File: config.mk
export PLATFORM = ihp-sg13g2
export DESIGN_NAME = vedic_mul8_seq
export DESIGN_NICKNAME = d
export VERILOG_FILES = /design/src/rtl/vedic_pkg.sv /design/src/rtl/vedic_mul4.sv /design/src/rtl/vedic_mul8_seq.sv
export SDC_FILE = /design/constraint.sdc
export NUM_CORES = 1
export LEC_CHECK = 0
export ABC_AREA = 0
export BUFFER_PORTS_ARGS = -buffer_cell sg13g2_buf_2
export CAP_MARGIN = 20
export CORE_UTILIZATION = 45
export DETAILED_ROUTE_END_ITERATION = 10
export GPL_TIMING_DRIVEN = 0
export PLACE_DENSITY = 0.73
export SETUP_SLACK_MARGIN = 0.15
export SLEW_MARGIN = 20
export SYNTH_ARGS = -nofsm -noshare
export SYNTH_HDL_FRONTEND = slang
export SYNTH_HIERARCHICAL = 1
export SYNTH_SLANG_ARGS = --single-unit
File: constraint.sdc
create_clock -name clk -period 4 [get_ports clk]
set_input_delay 0.8 -clock clk [delete_from_list [all_inputs] [get_ports clk]]
set_output_delay 0.8 -clock clk [all_outputs]
set_load 0.03 [all_outputs]
File: src/rtl/vedic_pkg.sv
// vedic_pkg: shared types and constants for the sequential Vedic multiplier.
//   state_e    - controller states (IDLE, MUL, DONE)
//   OPW/HW/PW  - operand width, half width, product width
//   NSTEPS     - partial products per multiply
//   STEP_SH    - left shift applied to each step's partial product
//   vedic_mul2 - 2x2 Vedic (Urdhva-Tiryagbhyam) building block
package vedic_pkg;

  typedef enum logic [1:0] {
    IDLE = 2'd0,
    MUL  = 2'd1,
    DONE = 2'd2
  } state_e;

  localparam int unsigned OPW    = 8;
  localparam int unsigned HW     = OPW / 2;
  localparam int unsigned PW     = 2 * OPW;
  localparam int unsigned NSTEPS = 4;

  // Entry i is the shift for step i: lo*lo, hi*lo, lo*hi, hi*hi.
  localparam logic [NSTEPS-1:0][3:0] STEP_SH = {4'd8, 4'd4, 4'd4, 4'd0};

  // Vertical and crosswise 2x2: bit0 vertical, bit1 crosswise, bits 3:2
  // vertical high pair plus crosswise carry.
  function automatic logic [3:0] vedic_mul2(input logic [1:0] a, input logic [1:0] b);
    logic v0, x0, x1, c1, v1;
    v0 = a[0] & b[0];
    x0 = a[1] & b[0];
    x1 = a[0] & b[1];
    c1 = x0 & x1;
    v1 = a[1] & b[1];
    return {v1 & c1, v1 ^ c1, x0 ^ x1, v0};
  endfunction

endpackage

File: src/rtl/vedic_mul4.sv
// vedic_mul4: combinational 4x4 unsigned Vedic multiplier.
//   x, y - 4-bit unsigned operands
//   p    - 8-bit product
// Four 2x2 Vedic blocks produce partial products that are reduced by two
// carry-save stages and a single final carry-propagate add.
module vedic_mul4
  import vedic_pkg::*;
(
  input  logic [HW-1:0]   x,
  input  logic [HW-1:0]   y,
  output logic [2*HW-1:0] p
);

  logic [3:0] q0, q1, q2, q3;
  logic [7:0] t0, t1, t2, t3;
  logic [7:0] s1, maj1, c1;
  logic [7:0] s2, maj2, c2;

  assign q0 = vedic_mul2(x[1:0], y[1:0]);
  assign q1 = vedic_mul2(x[3:2], y[1:0]);
  assign q2 = vedic_mul2(x[1:0], y[3:2]);
  assign q3 = vedic_mul2(x[3:2], y[3:2]);

  // Partial products aligned to their weights.
  assign t0 = {4'b0000, q0};
  assign t1 = {2'b00, q1, 2'b00};
  assign t2 = {2'b00, q2, 2'b00};
  assign t3 = {q3, 4'b0000};

  // First 3:2 stage on t0..t2.
  assign s1   = t0 ^ t1 ^ t2;
  assign maj1 = (t0 & t1) | (t0 & t2) | (t1 & t2);
  assign c1   = {maj1[6:0], 1'b0};

  // Second 3:2 stage folds in t3. The true product is < 256, so dropping
  // the carry out of bit 7 is exact.
  assign s2   = s1 ^ c1 ^ t3;
  assign maj2 = (s1 & c1) | (s1 & t3) | (c1 & t3);
  assign c2   = {maj2[6:0], 1'b0};

  assign p = s2 + c2;

endmodule

File: src/rtl/vedic_mul8_seq.sv
// vedic_mul8_seq: sequential 8x8 unsigned multiplier built on one shared
// 4x4 Vedic core, one cross product per cycle over four cycles.
//   clk, rst_n          - clock, async active-low reset
//   in_valid/in_ready   - operand handshake, in_a/in_b unsigned operands
//   out_valid/out_ready - product handshake, out_p = accumulator
//   busy                - controller not idle
// Only OPW = 8 is supported.
module vedic_mul8_seq #(
  parameter int unsigned OPW = 8
) (
  input  logic             clk,
  input  logic             rst_n,
  input  logic             in_valid,
  output logic             in_ready,
  input  logic [OPW-1:0]   in_a,
  input  logic [OPW-1:0]   in_b,
  output logic             out_valid,
  input  logic             out_ready,
  output logic [2*OPW-1:0] out_p,
  output logic             busy
);
  import vedic_pkg::*;

  state_e           state_q, state_d;
  logic [1:0]       step_q, step_d;
  logic [OPW-1:0]   a_q, a_d, b_q, b_d;
  logic [2*OPW-1:0] acc_q, acc_d;

  logic [HW-1:0]    x, y;
  logic [2*HW-1:0]  prod;
  logic [2*OPW-1:0] addend;
  logic             accept;

  // step[0] selects the high half of a, step[1] the high half of b,
  // giving lo*lo, hi*lo, lo*hi, hi*hi.
  assign x = step_q[0] ? a_q[OPW-1:HW] : a_q[HW-1:0];
  assign y = step_q[1] ? b_q[OPW-1:HW] : b_q[HW-1:0];

  vedic_mul4 u_core (
    .x (x),
    .y (y),
    .p (prod)
  );

  assign addend = {{(2*OPW-2*HW){1'b0}}, prod} << STEP_SH[step_q];

  assign in_ready  = (state_q == IDLE) || ((state_q == DONE) && out_ready);
  assign accept    = in_valid && in_ready;
  assign out_valid = (state_q == DONE);
  assign busy      = (state_q != IDLE);
  assign out_p     = acc_q;

  always_comb begin
    state_d = state_q;
    step_d  = step_q;
    a_d     = a_q;
    b_d     = b_q;
    acc_d   = acc_q;
    unique case (state_q)
      IDLE: begin
        if (accept) begin
          state_d = MUL;
          step_d  = 2'd0;
          a_d     = in_a;
          b_d     = in_b;
          acc_d   = '0;
        end
      end
      MUL: begin
        acc_d  = acc_q + addend;
        step_d = step_q + 2'd1;
        if (step_q == 2'(NSTEPS - 1)) state_d = DONE;
      end
      DONE: begin
        // Handoff straight into MUL when a new pair is waiting.
        if (out_ready) begin
          if (in_valid) begin
            state_d = MUL;
            step_d  = 2'd0;
            a_d     = in_a;
            b_d     = in_b;
            acc_d   = '0;
          end else begin
            state_d = IDLE;
          end
        end
      end
      default: state_d = IDLE;
    endcase
  end

  always_ff @(posedge clk or negedge rst_n) begin
    if (!rst_n) begin
      state_q <= IDLE;
      step_q  <= 2'd0;
      a_q     <= '0;
      b_q     <= '0;
      acc_q   <= '0;
    end else begin
      state_q <= state_d;
      step_q  <= step_d;
      a_q     <= a_d;
      b_q     <= b_d;
      acc_q   <= acc_d;
    end
  end

endmodule

=== After elaboration in Yosys (flattened, before gate mapping) ===
Cells that the tools add are included.

* Input bits: 20
* Word-level logic and storage cells: 98
* Register bits after elaboration: 36

* Add/subtract/negate cells: 3
* $lt $le $gt $ge: 1
* Shift operators: 1
* Mux-type cells: 25
* Equality and inequality tests: 7
* Reduce and logical (&&, ||, !) cells: 10
* Bitwise logic cells: 46

{| class="wikitable"
|+ Operators with widths
! operator !! number
|-
| $mux W16 || 3
|-
| $mux W8 || 6
|-
| $pmux W16 S3 || 1
|-
| $pmux W8 S2 || 2
|-
| $and A1 B1 Y1 || 24
|-
| $and A7 B7 Y7 || 3
|-
| $or A7 B7 Y7 || 3
|-
| $add A16 B16 Y16 || 1
|-
| $shl A8 B4 Y16 || 1
|-
| $xor A8 B8 Y8 || 2
|-
| $and A4 B6 Y6 || 2
|-
| $mux W2 || 6
|-
| $mux W4 || 3
|-
| $pmux W2 S3 || 2
|-
| $add A8 B8 Y8 || 1
|-
| $bmux W4 S2 || 1
|-
| $reduce_and A4 Y1 || 2
|-
| $xor A1 B1 Y1 || 8
|-
| $or A7 B6 Y7 || 1
|-
| $and A6 B6 Y6 || 1
|-
| $ne A2 B2 Y1 const B || 3
|-
| $xor A4 B6 Y6 || 1
|-
| $xor A6 B6 Y6 || 1
|-
| $eq A2 B2 Y1 const B || 2
|-
| 11 further kinds || 13
|}

=== Depth between registers and ports, before layout ===
Gate-level depths: netlist of the first run.

* Depth in word-level cells: 14
* Depth in mapped cells: 21
* Depth with buffers taken out: 19

=== Modules after synthesis ===
The synthesis of the first run kept the hierarchy.

{| class="wikitable"
|+ By module, submodules not included
! module !! instances !! cells an instance !! area an instance (um^2)
|-
| vedic_mul8_seq || 1 || 308 || 4720.5
|-
| vedic_mul4 || 1 || 83 || 811.0
|}

=== Worst setup path before layout of the first run ===
Ideal clock, no wire load.

* Kind: register to register
* From: reg step_q[1]
* To: reg acc_q[15], in the netlist out_p[15]
* Data required time: 3.872 ns
* Cell stages (with the launch flop): 22
* Path slack: 0.573 ns
* Arrival: 3.299 ns
* Path buffers: 2
* Path through: dfrbpq_1 buf_16 buf_8 mux2_1 nand2_1 xor2_1 a21o_1 nand3_1 nand2_2 a221oi_1 nor4_1 mux2_2 a22oi_1 or2_2 and4_2 a221oi_1 and2_1 a221oi_1 o21ai_1 a221oi_1 nand3b_1 a22oi_1

* Longest elaborated chain between the ends: 14
* Elaborated cells on any way between the ends: 53
* Classes of those cells: add/sub: 2; shift: 1; mux: 4; bitwise: 46

{| class="wikitable"
|+ Ends and longest elaborated chain
! what !! line !! RTL
|-
| start: declaration || vedic_mul8_seq.sv:25 || <nowiki>logic [1:0] step_q, step_d;</nowiki>
|-
| start signal: assignment || vedic_mul8_seq.sv:101 || <nowiki>step_q <= step_d;</nowiki>
|-
| $mux W4 (*) || vedic_mul8_seq.sv:37 || <nowiki>assign y = step_q[1] ? b_q[OPW-1:HW] : b_q[HW-1:0];</nowiki>
|-
| via y[0] || vedic_mul8_seq.sv:29 || <nowiki>logic [HW-1:0] x, y;</nowiki>
|-
| $and A1 B1 Y1 || vedic_pkg.sv:28 || <nowiki>x0 = a[1] & b[0];</nowiki>
|-
| $and A1 B1 Y1 || vedic_pkg.sv:30 || <nowiki>c1 = x0 & x1;</nowiki>
|-
| $xor A1 B1 Y1 / $and A1 B1 Y1 (equally long branches) || vedic_pkg.sv:32 || <nowiki>return {v1 & c1, v1 ^ c1, x0 ^ x1, v0};</nowiki>
|-
| $and A4 B6 Y6 || vedic_mul4.sv:32 || <nowiki>assign maj1 = (t0 & t1) | (t0 & t2) | (t1 & t2);</nowiki>
|-
| $or A7 B7 Y7 || vedic_mul4.sv:32 ||
|-
| $or A7 B6 Y7 || vedic_mul4.sv:32 ||
|-
| $and A7 B7 Y7 || vedic_mul4.sv:38 || <nowiki>assign maj2 = (s1 & c1) | (s1 & t3) | (c1 & t3);</nowiki>
|-
| $or A7 B7 Y7 (2 in series) || vedic_mul4.sv:38 ||
|-
| $add A8 B8 Y8 (*) || vedic_mul4.sv:41 || <nowiki>assign p = s2 + c2;</nowiki>
|-
| via prod[6] || vedic_mul8_seq.sv:30 || <nowiki>logic [2*HW-1:0] prod;</nowiki>
|-
| $shl A8 B4 Y16 (*) || vedic_mul8_seq.sv:45 || <nowiki>assign addend = {{(2*OPW-2*HW){1'b0}}, prod} << STEP_SH[step_q];</nowiki>
|-
| $add A16 B16 Y16 (*) || vedic_mul8_seq.sv:70 || <nowiki>acc_d = acc_q + addend;</nowiki>
|-
| $pmux W16 S3 (*) || vedic_mul8_seq.sv:59 || <nowiki>unique case (state_q)</nowiki>
|-
| end signal: assignment || vedic_mul8_seq.sv:98 || <nowiki>acc_q <= '0;</nowiki>
|-
| end signal: assignment || vedic_mul8_seq.sv:104 || <nowiki>acc_q <= acc_d;</nowiki>
|-
| end: declaration || vedic_mul8_seq.sv:27 || <nowiki>logic [2*OPW-1:0] acc_q, acc_d;</nowiki>
|}

The timed path passes the listed nets; every way through them passes the cells marked *. The select of a mux whose other input is x is not followed.
A chain may end at the register's enable or synchronous reset.

=== Worst setup path after layout of the first run ===
Same ends and word-level chain as after synthesis.

==> results.md, run 1 <==
* Number of routed nets with antenna violations at 0
* DRC violation count after routing at 0
* Cell at the root of the clock tree: sg13g2_buf_4
* Max-slew violation count at 0
* Critical path start-end classification: register to register
* Net count after synthesis at 411
* Clock tree from TritonCTS: done
* Core ar. at 11700 sq um
* Register-to-register path setup slack at ~380 ps
* Total standard cell area after synthesis at 5530 sq um
* Total via count in the routed design at 3236
* Number of clock sinks seen by CTS at 36
* Maximum number of buffers from clock root to sink at 2
* Routed Metal4 length at approximately 810 microns
* Setup TNS Final at 0 ps
* Die height at about 150 microns
* Amount of wire on Metal3 after detailed routing at 5510 microns
* Synth top area share at 31.9%
* Filler cell count at 670
* Max Fanout on Critical Path at 8
* Num rows at 28
* Vias/cell at 6.58
* Most area-hungry cell type in the Yosys netlist: sg13g2_dfrbpq_1
* Sort of element at the end of the critical path: register
* Clock latency of the later-clocked register in the worst-skew pair at 230 ps
* Cell variety after synth at 37
* Vias in the first global route at approximately 3000
* Largest net degree at the start of global routing at 9
* Max-fanout violation count at 0
* Critical path origin: step_q[1]
* Global route total overflow at 0
* Most frequent cells in the layout: 47 x sg13g2_buf_2, 46 x sg13g2_buf_1, 44 x sg13g2_nand2_1, 35 x sg13g2_dfrbpq_1, 34 x sg13g2_o21ai_1
* Share of layout cells above drive strength 1 at 18.5%
* Fmax achieved at 276 MHz
* Average size of a mapped cell at 14.1 sq um
* Initial antenna violation count at 0
* Worst Clk Skew at approximately 9.3 ps
* Clk slew on worst S/H paths at 50 ps
* Number of H-tree levels at 3
* Number of search-and-repair iterations in the first detailed-routing pass at 5
* Hold Path Class: register to register
* Hpwl dp at slightly above 9000 microns
* Layout Nets at 510
* Worst setup path endpoint: out_p[15]
* Count of state elements after synthesis at 36
* Max cap viols at 0
* CP peak stage delay at 240 ps
* Hold_ws at 318 ps
* Critical Path Source Type: register
* Portion of the clock cycle consumed by the worst path in the final layout at around nine tenths
* First DRT Iteration DRCs at around 270
* Cell repeated most along the worst path: sg13g2_a221oi_1
* Total number of tap cells at 0
* Relative slew slack at 87.7%
* Total routing resource utilization after global routing at between 7 and 8%
* Sequential-to-total area share from yosys stat at between 30% and 40%
* Post-route Metal2 wirelength at between 6000 and 7000 microns
* Die outline area at 21300 sq um
* Time the worst path needs with I/O delays and setup at 3620 ps
* Routed wire length at ~13000 microns
* Run status: completed
* Count of antenna diodes in the layout at 0
* CTS buffer count at 9
* Source of the worst hold timing path: b_q[6]
* Worst-case reg-to-reg path depth at 25
* Count of mapped cells out of synthesis at 391
* Top Ports at 39
* Hold Fails Final Rpt at 0
* Leading cell types by total area after synthesis: sg13g2_dfrbpq_1 32%, sg13g2_mux2_1 8.2%, sg13g2_nand2_1 5.8%
* P&R area growth vs syn at 16.5%
* Beginning of the worst register-to-register path: step_q[1]
* Most common library cell in the layout ignoring fill and taps: sg13g2_buf_2
* Slew at the pin closest to its max-slew limit at 309 ps
* Endpoint required time on the critical path at roughly 4100 ps
* Setup repair after global routing missed its margin: no
* Detailed-route wire length per cell at 25.7 microns
* Warnings from Yosys at 4
* Global-route wire length before repair at 19400 microns
* Number of I/O port buffers at 38
* Setup-violating endpoint count in the final report at 0
* Final GP Congestion at just under 0.5
* Critical-path top delay cell: sg13g2_mux2_2
* Effective utilization at floorplan at a little under half
* Worst reg2reg path endpoint: out_p[15]
* Overall die width at 146 microns
* Arrival time worst endpoint at 3730 ps
* Dominant synthesized flop cell: sg13g2_dfrbpq_1
## cell families after synthesis
group / share of synthesized area, %
AO/OA/AOI/OAI: 18.5
XOR/XNOR: 6.04
buffers and inverters: 6.49
flip-flops: 31.9
multiplexers: 9.64
AND/OR/NAND/NOR: 27.4
## layout make-up
type,count,area [sq um],area share [%]
inverter,27,147,2.28
buffer,13,212,3.29
multi-input combinational,315,3430,53.3
clock buffer,9,131,2.03
timing repair buffer,88,731,11.3
sequential,36,1770,27.4
clock inverter,4,21.8,0.338
## flip-flops by register name, indices dropped and copies added, names as in the netlist
name	count
a_q	8
b_q	8
out_p	16
state_q	2
step_q	2
## per-layer routing
metal | GRT usage, % | up-vias | share of wire (%)
Metal1 | - | 1618 | -
Metal2 | 19.9 | 1465 | 50
Metal3 | 12.6 | 148 | 44
Metal4 | 0.152 | 5 | 6.4
Metal5 | 0 | - | 0.42
## critical path, delay by kind of cell, from the launching register on
family,cells,cell delay (ps)
AND/OR/NAND/NOR,5,550
XOR/XNOR,1,200
flip-flops,1,220
AO/OA/AOI/OAI,10,1270
multiplexers,3,550
buffers and inverters,6,690
## worst min path at each step
stage | endpoint | slack, ps | depth (start not counted)
final | b_q[6] | 320 | 1
after global routing | b_q[0] | 330 | 1
after CTS | a_q[1] | 320 | 1
after detailed placement | out_p[15] | 300 | 2
after global placement | out_p[15] | 310 | 2
after floorplan | a_q[0] | 300 | 1
## stage by stage
stage          std cells  utilization, %  worst slack [ps]  instance area [sq um]
6_report             492            55.1               379                   6440
5_1_grt              492            55.1               119                   6440
4_1_cts              469            53.4               151                   6250
3_5_place_dp         444            51.2              -627                   5990
3_3_place_gp         429            50.3             -47.1                   5880
2_1_floorplan        391               -               573                   5530
## timing repair
item,4_1_cts,5_1_grt
resized for setup,3,12
pin swaps,6,17
hold buffers,0,0
endpoints found under the setup margin,8,6
setup buffers,12,23
## synthesized netlist by cell type, types with 3 or more instances
library cell     instances
sg13g2_mux2_1           25
sg13g2_xnor2_1          16
sg13g2_and3_1            3
sg13g2_or3_2             3
sg13g2_o21ai_1          34
sg13g2_xor2_1            7
sg13g2_buf_1             6
sg13g2_mux2_2            4
sg13g2_a22oi_1          17
sg13g2_a21o_1           11
sg13g2_or2_2             3
sg13g2_or2_1             4
sg13g2_inv_1            27
sg13g2_nor2_1           22
sg13g2_or3_1             3
sg13g2_nand2b_1          8
sg13g2_and2_1           15
sg13g2_nor4_1            6
sg13g2_buf_8             4
sg13g2_nand3b_1          6
sg13g2_nand2_2           4
sg13g2_nor3_1            6
sg13g2_nor2b_1           7
sg13g2_nand4_1           4
sg13g2_a21oi_1          24
sg13g2_nand3_1          20
sg13g2_a221oi_1         11
sg13g2_dfrbpq_1         36
sg13g2_nand2_1          44
Power of run 1 is not shown: default switching activity piles up to over one toggle a cycle in this logic, so the estimate is an artifact.
==> inputs of run 2 (changes only) <==
--- a/config.mk
+++ b/config.mk
@@ -16,5 +16,4 @@
 export SLEW_MARGIN = 20
 export SYNTH_ARGS = -nofsm -noshare
 export SYNTH_HDL_FRONTEND = slang
-export SYNTH_HIERARCHICAL = 1
 export SYNTH_SLANG_ARGS = --single-unit
==> run 2 against run 1 <==
Cell count rose by 1.0%. Via count decreased by 0.12%. Setup slack better by 9.0 ps. Hold slack worse by 8.6 ps. Synthesized cell count increased by 5.4%. First-iteration DRC count increased by 8.8%. Highest routed layer unchanged. Non-clock buffer count decreased by 3. Sequential share of layout area increased by 0.48 points. Die area rose by 0.38%. Largest cell class unchanged. Register-to-register slack about the same.
==> results.md, run 2 <==
* Dominant synthesized flop cell: sg13g2_dfrbpq_1
* Die outline area at 21400 sq um
* Vias in the first global route at 3092
* Clock latency of the later-clocked register in the worst-skew pair at 240 ps
* Most common library cell in the layout ignoring fill and taps: sg13g2_nand2_1
* Hold Fails Final Rpt at 0
* Worst Clk Skew at 11.1 ps
* Setup slack at placement at 295 ps
* Vias/cell at 6.50
* Num rows at 29
* CTS buffer count at 9
* Worst reg2reg path endpoint: out_p[15]
* Core ar. at 12200 sq um
* Beginning of the worst register-to-register path: step_q[0]
* Number of clock sinks seen by CTS at 36
* Total standard cell area after synthesis at 5560 sq um
* Net count after synthesis at 432
* Cell at the root of the clock tree: sg13g2_buf_4
* Count of state elements after synthesis at 36
* Area of combinational cells with multiple inputs at approximately 3500 sq um
* Synth top area share at 31.7%
* Setup repair after global routing missed its margin: no
* Flip-flop count of the largest register after layout at 16
* Leading cell types by total area after synthesis: sg13g2_dfrbpq_1 32%, sg13g2_nand2_1 8.9%, sg13g2_mux2_1 8.2%
* Die height at 146 microns
* Hold Path Class: register to register
* Setup-violating endpoint count in the final report at 0
* Max-slew violation count at 0
* Relative slew slack at 86.6%
* Number of cells after detailed placement at 474
* Critical path cell sequence: buf_8, mux2_1, buf_4, buf_2, nand2_2, buf_1, a221oi_1, nand2b_1, xnor2_1, nand4_1, o21ai_1, nor2b_1, a21oi_1, nand2_1, a221oi_1, a221oi_1, buf_4, nor3_2, nor3_2, a21o_1, and2_1, nor4_2, mux2_1, nand4_1
* Count of antenna diodes in the layout at 0
* Most numerous cell in the Yosys netlist: sg13g2_nand2_1
* Sequential-to-total area share from yosys stat at 31.7%
* Filler cell count at 740
* Critical-path top delay cell: sg13g2_a221oi_1
* Share of layout cells above drive strength 1 at between 15 and 20%
* Top Ports at 39
* Run status: completed
* Worst setup margin at 388 ps
* Total routing resource utilization after global routing at 7.90%
* Max-fanout violation count at 0
* P&R area growth vs syn at 13.8%
* Arrival time worst endpoint at between 3000 and 4000 ps
* Initial antenna violation count at 0
* Critical path origin: step_q[0]
* Finished Layout Cells at 497
* Global-route wire length before repair at 19400 microns
* Total number of tap cells at 0
* Total via count in the routed design at 3232
* Effective utilization at floorplan at 45.7%
* Hold_ws at roughly 310 ps
* Critical path start-end classification: register to register
* Fmax achieved at 277 MHz
* Seq. cell area at ~1800 sq um
* Most area-hungry cell type in the Yosys netlist: sg13g2_dfrbpq_1
* Count of mapped cells out of synthesis at a little over 400
* Detailed-route wire length per cell at 24.7 microns
* Slew at the pin closest to its max-slew limit at 336 ps
* Largest net degree at the start of global routing at 9
* Max cap viols at 0
* Endpoint required time on the critical path at approximately 4000 ps
* Worst-case reg-to-reg path depth at 24
* Cell repeated most along the worst path: sg13g2_a221oi_1
* Register-to-register path setup slack at about 390 ps
* Cell variety after synth at 36
* Clk slew on worst S/H paths at 50 ps
* Leading cell types by count after synthesis: 68 x sg13g2_nand2_1, 50 x sg13g2_o21ai_1, 36 x sg13g2_dfrbpq_1, 27 x sg13g2_nor2_1, 25 x sg13g2_mux2_1
* Most frequent cells in the layout: 68 x sg13g2_nand2_1, 50 x sg13g2_o21ai_1, 47 x sg13g2_buf_1, 45 x sg13g2_buf_2, 36 x sg13g2_dfrbpq_1
* Maximum number of buffers from clock root to sink at 2
* Routed wire length at 12300 microns
* First DRT Iteration DRCs at 296
* Number of search-and-repair iterations in the first detailed-routing pass at 4
* Layout Nets at 515
* Setup TNS Final at 0 ps
* Worst setup path endpoint: out_p[15]
* Portion of the clock cycle consumed by the worst path in the final layout at ~90%
* Average size of a mapped cell at 13.5 sq um
* Max Fanout on Critical Path at 8
* Number of I/O port buffers at 38
* Time the worst path needs with I/O delays and setup at 3610 ps
* Sort of element at the end of the critical path: register
* Final GP Congestion at 0.481
* Number of routed nets with antenna violations at 0
* DRC violation count after routing at 0
* Clock tree from TritonCTS: done
* CP peak stage delay at 250 ps
* Warnings from Yosys at 1
* Global route total overflow at 0
* Overall die width at 146 microns
* Critical Path Source Type: register
* Hpwl dp at 9470 microns
* Number of H-tree levels at 3
[run 2: metal layers]
metal | wire (microns) | up-vias | global-route usage (%)
Metal5 | 11 | - | 0
Metal3 | 4930 | 118 | 11.1
Metal1 | - | 1640 | -
Metal2 | 6730 | 1472 | 21.8
Metal4 | 591 | 2 | 0
[run 2: how the worst min path moves through the flow]
stage	from	endpoint	slack, ps	cells past startpoint
detailed placement	out_p[4]	out_p[4]	300	1
CTS	out_p[4]	out_p[4]	310	1
floorplan	b_q[1]	b_q[1]	300	1
global placement	out_p[4]	out_p[4]	300	2
global route	b_q[2]	b_q[2]	330	1
finish	out_p[4]	out_p[4]	310	1
[run 2: through the flow]
stage,utilization [%],area [sq um]
floorplan,-,5560
global placement,48.6,5900
detailed placement,50.0,6080
CTS,51.3,6230
global route,52.0,6330
finish,52.0,6330
[run 2: final cells by class]
type | count | area share (%)
multi-input combinational | 332 | 54.6
sequential | 36 | 27.9
timing repair buffer | 72 | 9.41
buffer | 26 | 4.10
clock buffer | 9 | 2.07
inverter | 18 | 1.55
clock inverter | 4 | 0.344
[run 2: cell families after synthesis]
group / count (synthesis) / share of synthesized area (%)
AND/OR/NAND/NOR: 180 / 28.6
AO/OA/AOI/OAI: 106 / 19.6
buffers and inverters: 44 / 6.43
flip-flops: 36 / 31.7
multiplexers: 25 / 8.16
XOR/XNOR: 21 / 5.48
[run 2: repair_timing]
item	4_1_cts	5_1_grt
resized for setup	0	4
setup buffers	0	10
setup endpoints to repair	0	3
hold buffers	0	0
[run 2: worst max-delay path: cells and delay by family (launching register included)]
kind	cells	cell delay (ps)
compound gates	6	1040
xor+xnor	1	190
buf+inv	5	600
flops	1	180
mux	2	350
simple gates	10	1140
Power of run 2 is left out for the same reason.
==> inputs of run 3 (changes only) <==
--- a/config.mk
+++ b/config.mk
@@ -12,6 +12,7 @@
 export DETAILED_ROUTE_END_ITERATION = 10
 export GPL_TIMING_DRIVEN = 0
 export PLACE_DENSITY = 0.73
+export RECOVER_POWER = 25
 export SETUP_SLACK_MARGIN = 0.15
 export SLEW_MARGIN = 20
 export SYNTH_ARGS = -nofsm -noshare
==> run 3 against run 2 <==
Clock skew about the same. Cell count unchanged. Register-to-register slack is essentially flat. Core utilization hardly changed. Sequential share of layout area hardly changed. Critical path depth unchanged. Sequential cell count did not move. Highest routed layer unchanged.
==> results.md, run 3 (synthesis gave the netlist of run 2 again) <==
* Max-slew violation count at 0
* DRC violation count after routing at 0
* Run status: completed
* Slew at the pin closest to its max-slew limit at 336 ps
* Die height at 146 microns
* Number of clock sinks seen by CTS at 36
* Effective utilization at floorplan at ~46%
* Worst-case reg-to-reg path depth at 24
* Hold Path Class: register to register
* Largest net degree at the start of global routing at 9
* Setup repair after global routing missed its margin: no
* Global-route wire length before repair at 19400 microns
* Hpwl dp at 9470 microns
* Max Fanout on Critical Path at 8
* Finished Layout Cells at 497
* Initial antenna violation count at 0
* P&R area growth vs syn at 13.7%
* Setup-violating endpoint count in the final report at 0
* Number of I/O port buffers at 38
* Max cap viols at 0
* Flip-flop count of the largest register after layout at 16
* Number of H-tree levels at 3
* Total number of tap cells at 0
* Overall die width at 146 microns
* Detailed-route wire length per cell at 24.7 microns
* Source of the worst hold timing path: out_p[4]
* Most frequent cells in the layout: 68 x sg13g2_nand2_1, 50 x sg13g2_o21ai_1, 48 x sg13g2_buf_1, 44 x sg13g2_buf_2, 36 x sg13g2_dfrbpq_1
* Top Ports at 39
* Maximum number of buffers from clock root to sink at 2
* Vias in the first global route at 3092
* Most common library cell in the layout ignoring fill and taps: sg13g2_nand2_1
* Area of combinational cells with multiple inputs at around 3500 sq um
* Final core area utilization at 52.0%
* Time the worst path needs with I/O delays and setup at 3600 ps
* Seq. cell area at 1760 sq um
* CTS buffer count at 9
* Total via count in the routed design at around 3200
* Total routing resource utilization after global routing at under 10%
* Setup TNS Final at 0 ps
* Hold Fails Final Rpt at 0
* Sort of element at the end of the critical path: register
* Num rows at 29
* Routed wire length at 12300 microns
* Global route total overflow at 0
* Number of cells after detailed placement at 474
* Share of layout cells above drive strength 1 at 15.3%
* Number of search-and-repair iterations in the first detailed-routing pass at 5
* Filler cell count at around 740
* Worst Clk Skew at 11.2 ps
* Final GP Congestion at 0.481
* Max-fanout violation count at 0
* Hold Path Sink: out_p[4]
* Critical Path Source Type: register
* Cell at the root of the clock tree: sg13g2_buf_4
* First DRT Iteration DRCs at 296
* Core ar. at 12200 sq um
* Clock tree from TritonCTS: done
* Count of antenna diodes in the layout at 0
* Vias/cell at 6.51
* Beginning of the worst register-to-register path: step_q[0]
* Relative slew slack at between 80% and 90%
* Worst reg2reg path endpoint: out_p[15]
* Critical path start-end classification: register to register
* Clock latency of the later-clocked register in the worst-skew pair at 240 ps
* Die outline area at between 20000 and 25000 sq um
* Layout Nets at 515
* Register-to-register path setup slack at 400 ps
* Clk slew on worst S/H paths at 50 ps
* Arrival time worst endpoint at 3720 ps
* Portion of the clock cycle consumed by the worst path in the final layout at around 90%
* Hold_ws at approximately 310 ps
* Number of routed nets with antenna violations at 0
* Worst hold path depth at 1
* Endpoint required time on the critical path at 4120 ps
* Fmax achieved at ~280 MHz
run 3: changes by cell type in the layout (fill, tap and decap cells not counted):
cell and delta:
sg13g2_buf_1 +1, sg13g2_buf_2 -1
run 3: worst max-delay path, cell delays in order (launching register included):
cell             delay [ps]
sg13g2_dfrbpq_1         180
sg13g2_buf_8             90
sg13g2_mux2_1           140
sg13g2_buf_4            100
sg13g2_buf_2            130
sg13g2_nand2_2           70
sg13g2_buf_1            160
sg13g2_a221oi_1         210
sg13g2_nand2b_1         110
sg13g2_xnor2_1          180
sg13g2_nand4_1          240
sg13g2_o21ai_1          140
sg13g2_nor2b_1          100
sg13g2_a21oi_1          120
sg13g2_nand2_1           80
sg13g2_a221oi_1         250
sg13g2_a221oi_1         140
sg13g2_buf_4            120
sg13g2_nor3_2           110
sg13g2_nor3_2            80
sg13g2_a21o_1           180
sg13g2_and2_1           100
sg13g2_nor4_2           210
sg13g2_mux2_1           210
sg13g2_nand4_1           40
run 3: worst max-delay path by stage:
stage | startpoint | end | depth (start not counted)
after floorplan | step_q[1] | out_p[15] | 23
after global placement | step_q[0] | out_p[15] | 22
after detailed placement | step_q[0] | out_p[15] | 24
after CTS | step_q[0] | out_p[14] | 24
after global routing | step_q[1] | out_p[15] | 23
final | step_q[0] | out_p[15] | 24
run 3: through the flow:
| stage | cell area, sq um | setup slack, ps |
|---|---|---|
| final | 6320 | 400 |
| after global routing | 6320 | 119 |
| after CTS | 6230 | 271 |
| after detailed placement | 6080 | 295 |
| after global placement | 5900 | 555 |
| after floorplan | 5560 | 1010 |
run 3: area by class of cell:
| type | instances | share of cell area (%) |
|---|---|---|
| multi-input combinational | 332 | 54.7 |
| sequential | 36 | 27.9 |
| timing repair buffer | 72 | 9.38 |
| buffer | 26 | 4.10 |
| clock buffer | 9 | 2.07 |
| inverter | 18 | 1.55 |
| clock inverter | 4 | 0.344 |
run 3: timing repair:
item	CTS	global route
gates resized for setup	0	4
endpoints found under the setup margin	0	3
setup buffers	0	10
hold buffers	0	0
run 3: routing by layer:
| metal | up-vias | wire [microns] | GRT usage [%] |
|---|---|---|---|
| Metal3 | 122 | 4930 | 11.1 |
| Metal2 | 1472 | 6710 | 21.8 |
| Metal5 | - | 11 | 0 |
| Metal1 | 1640 | - | - |
| Metal4 | 2 | 611 | 0 |
Power of run 3 is left out for the same reason.
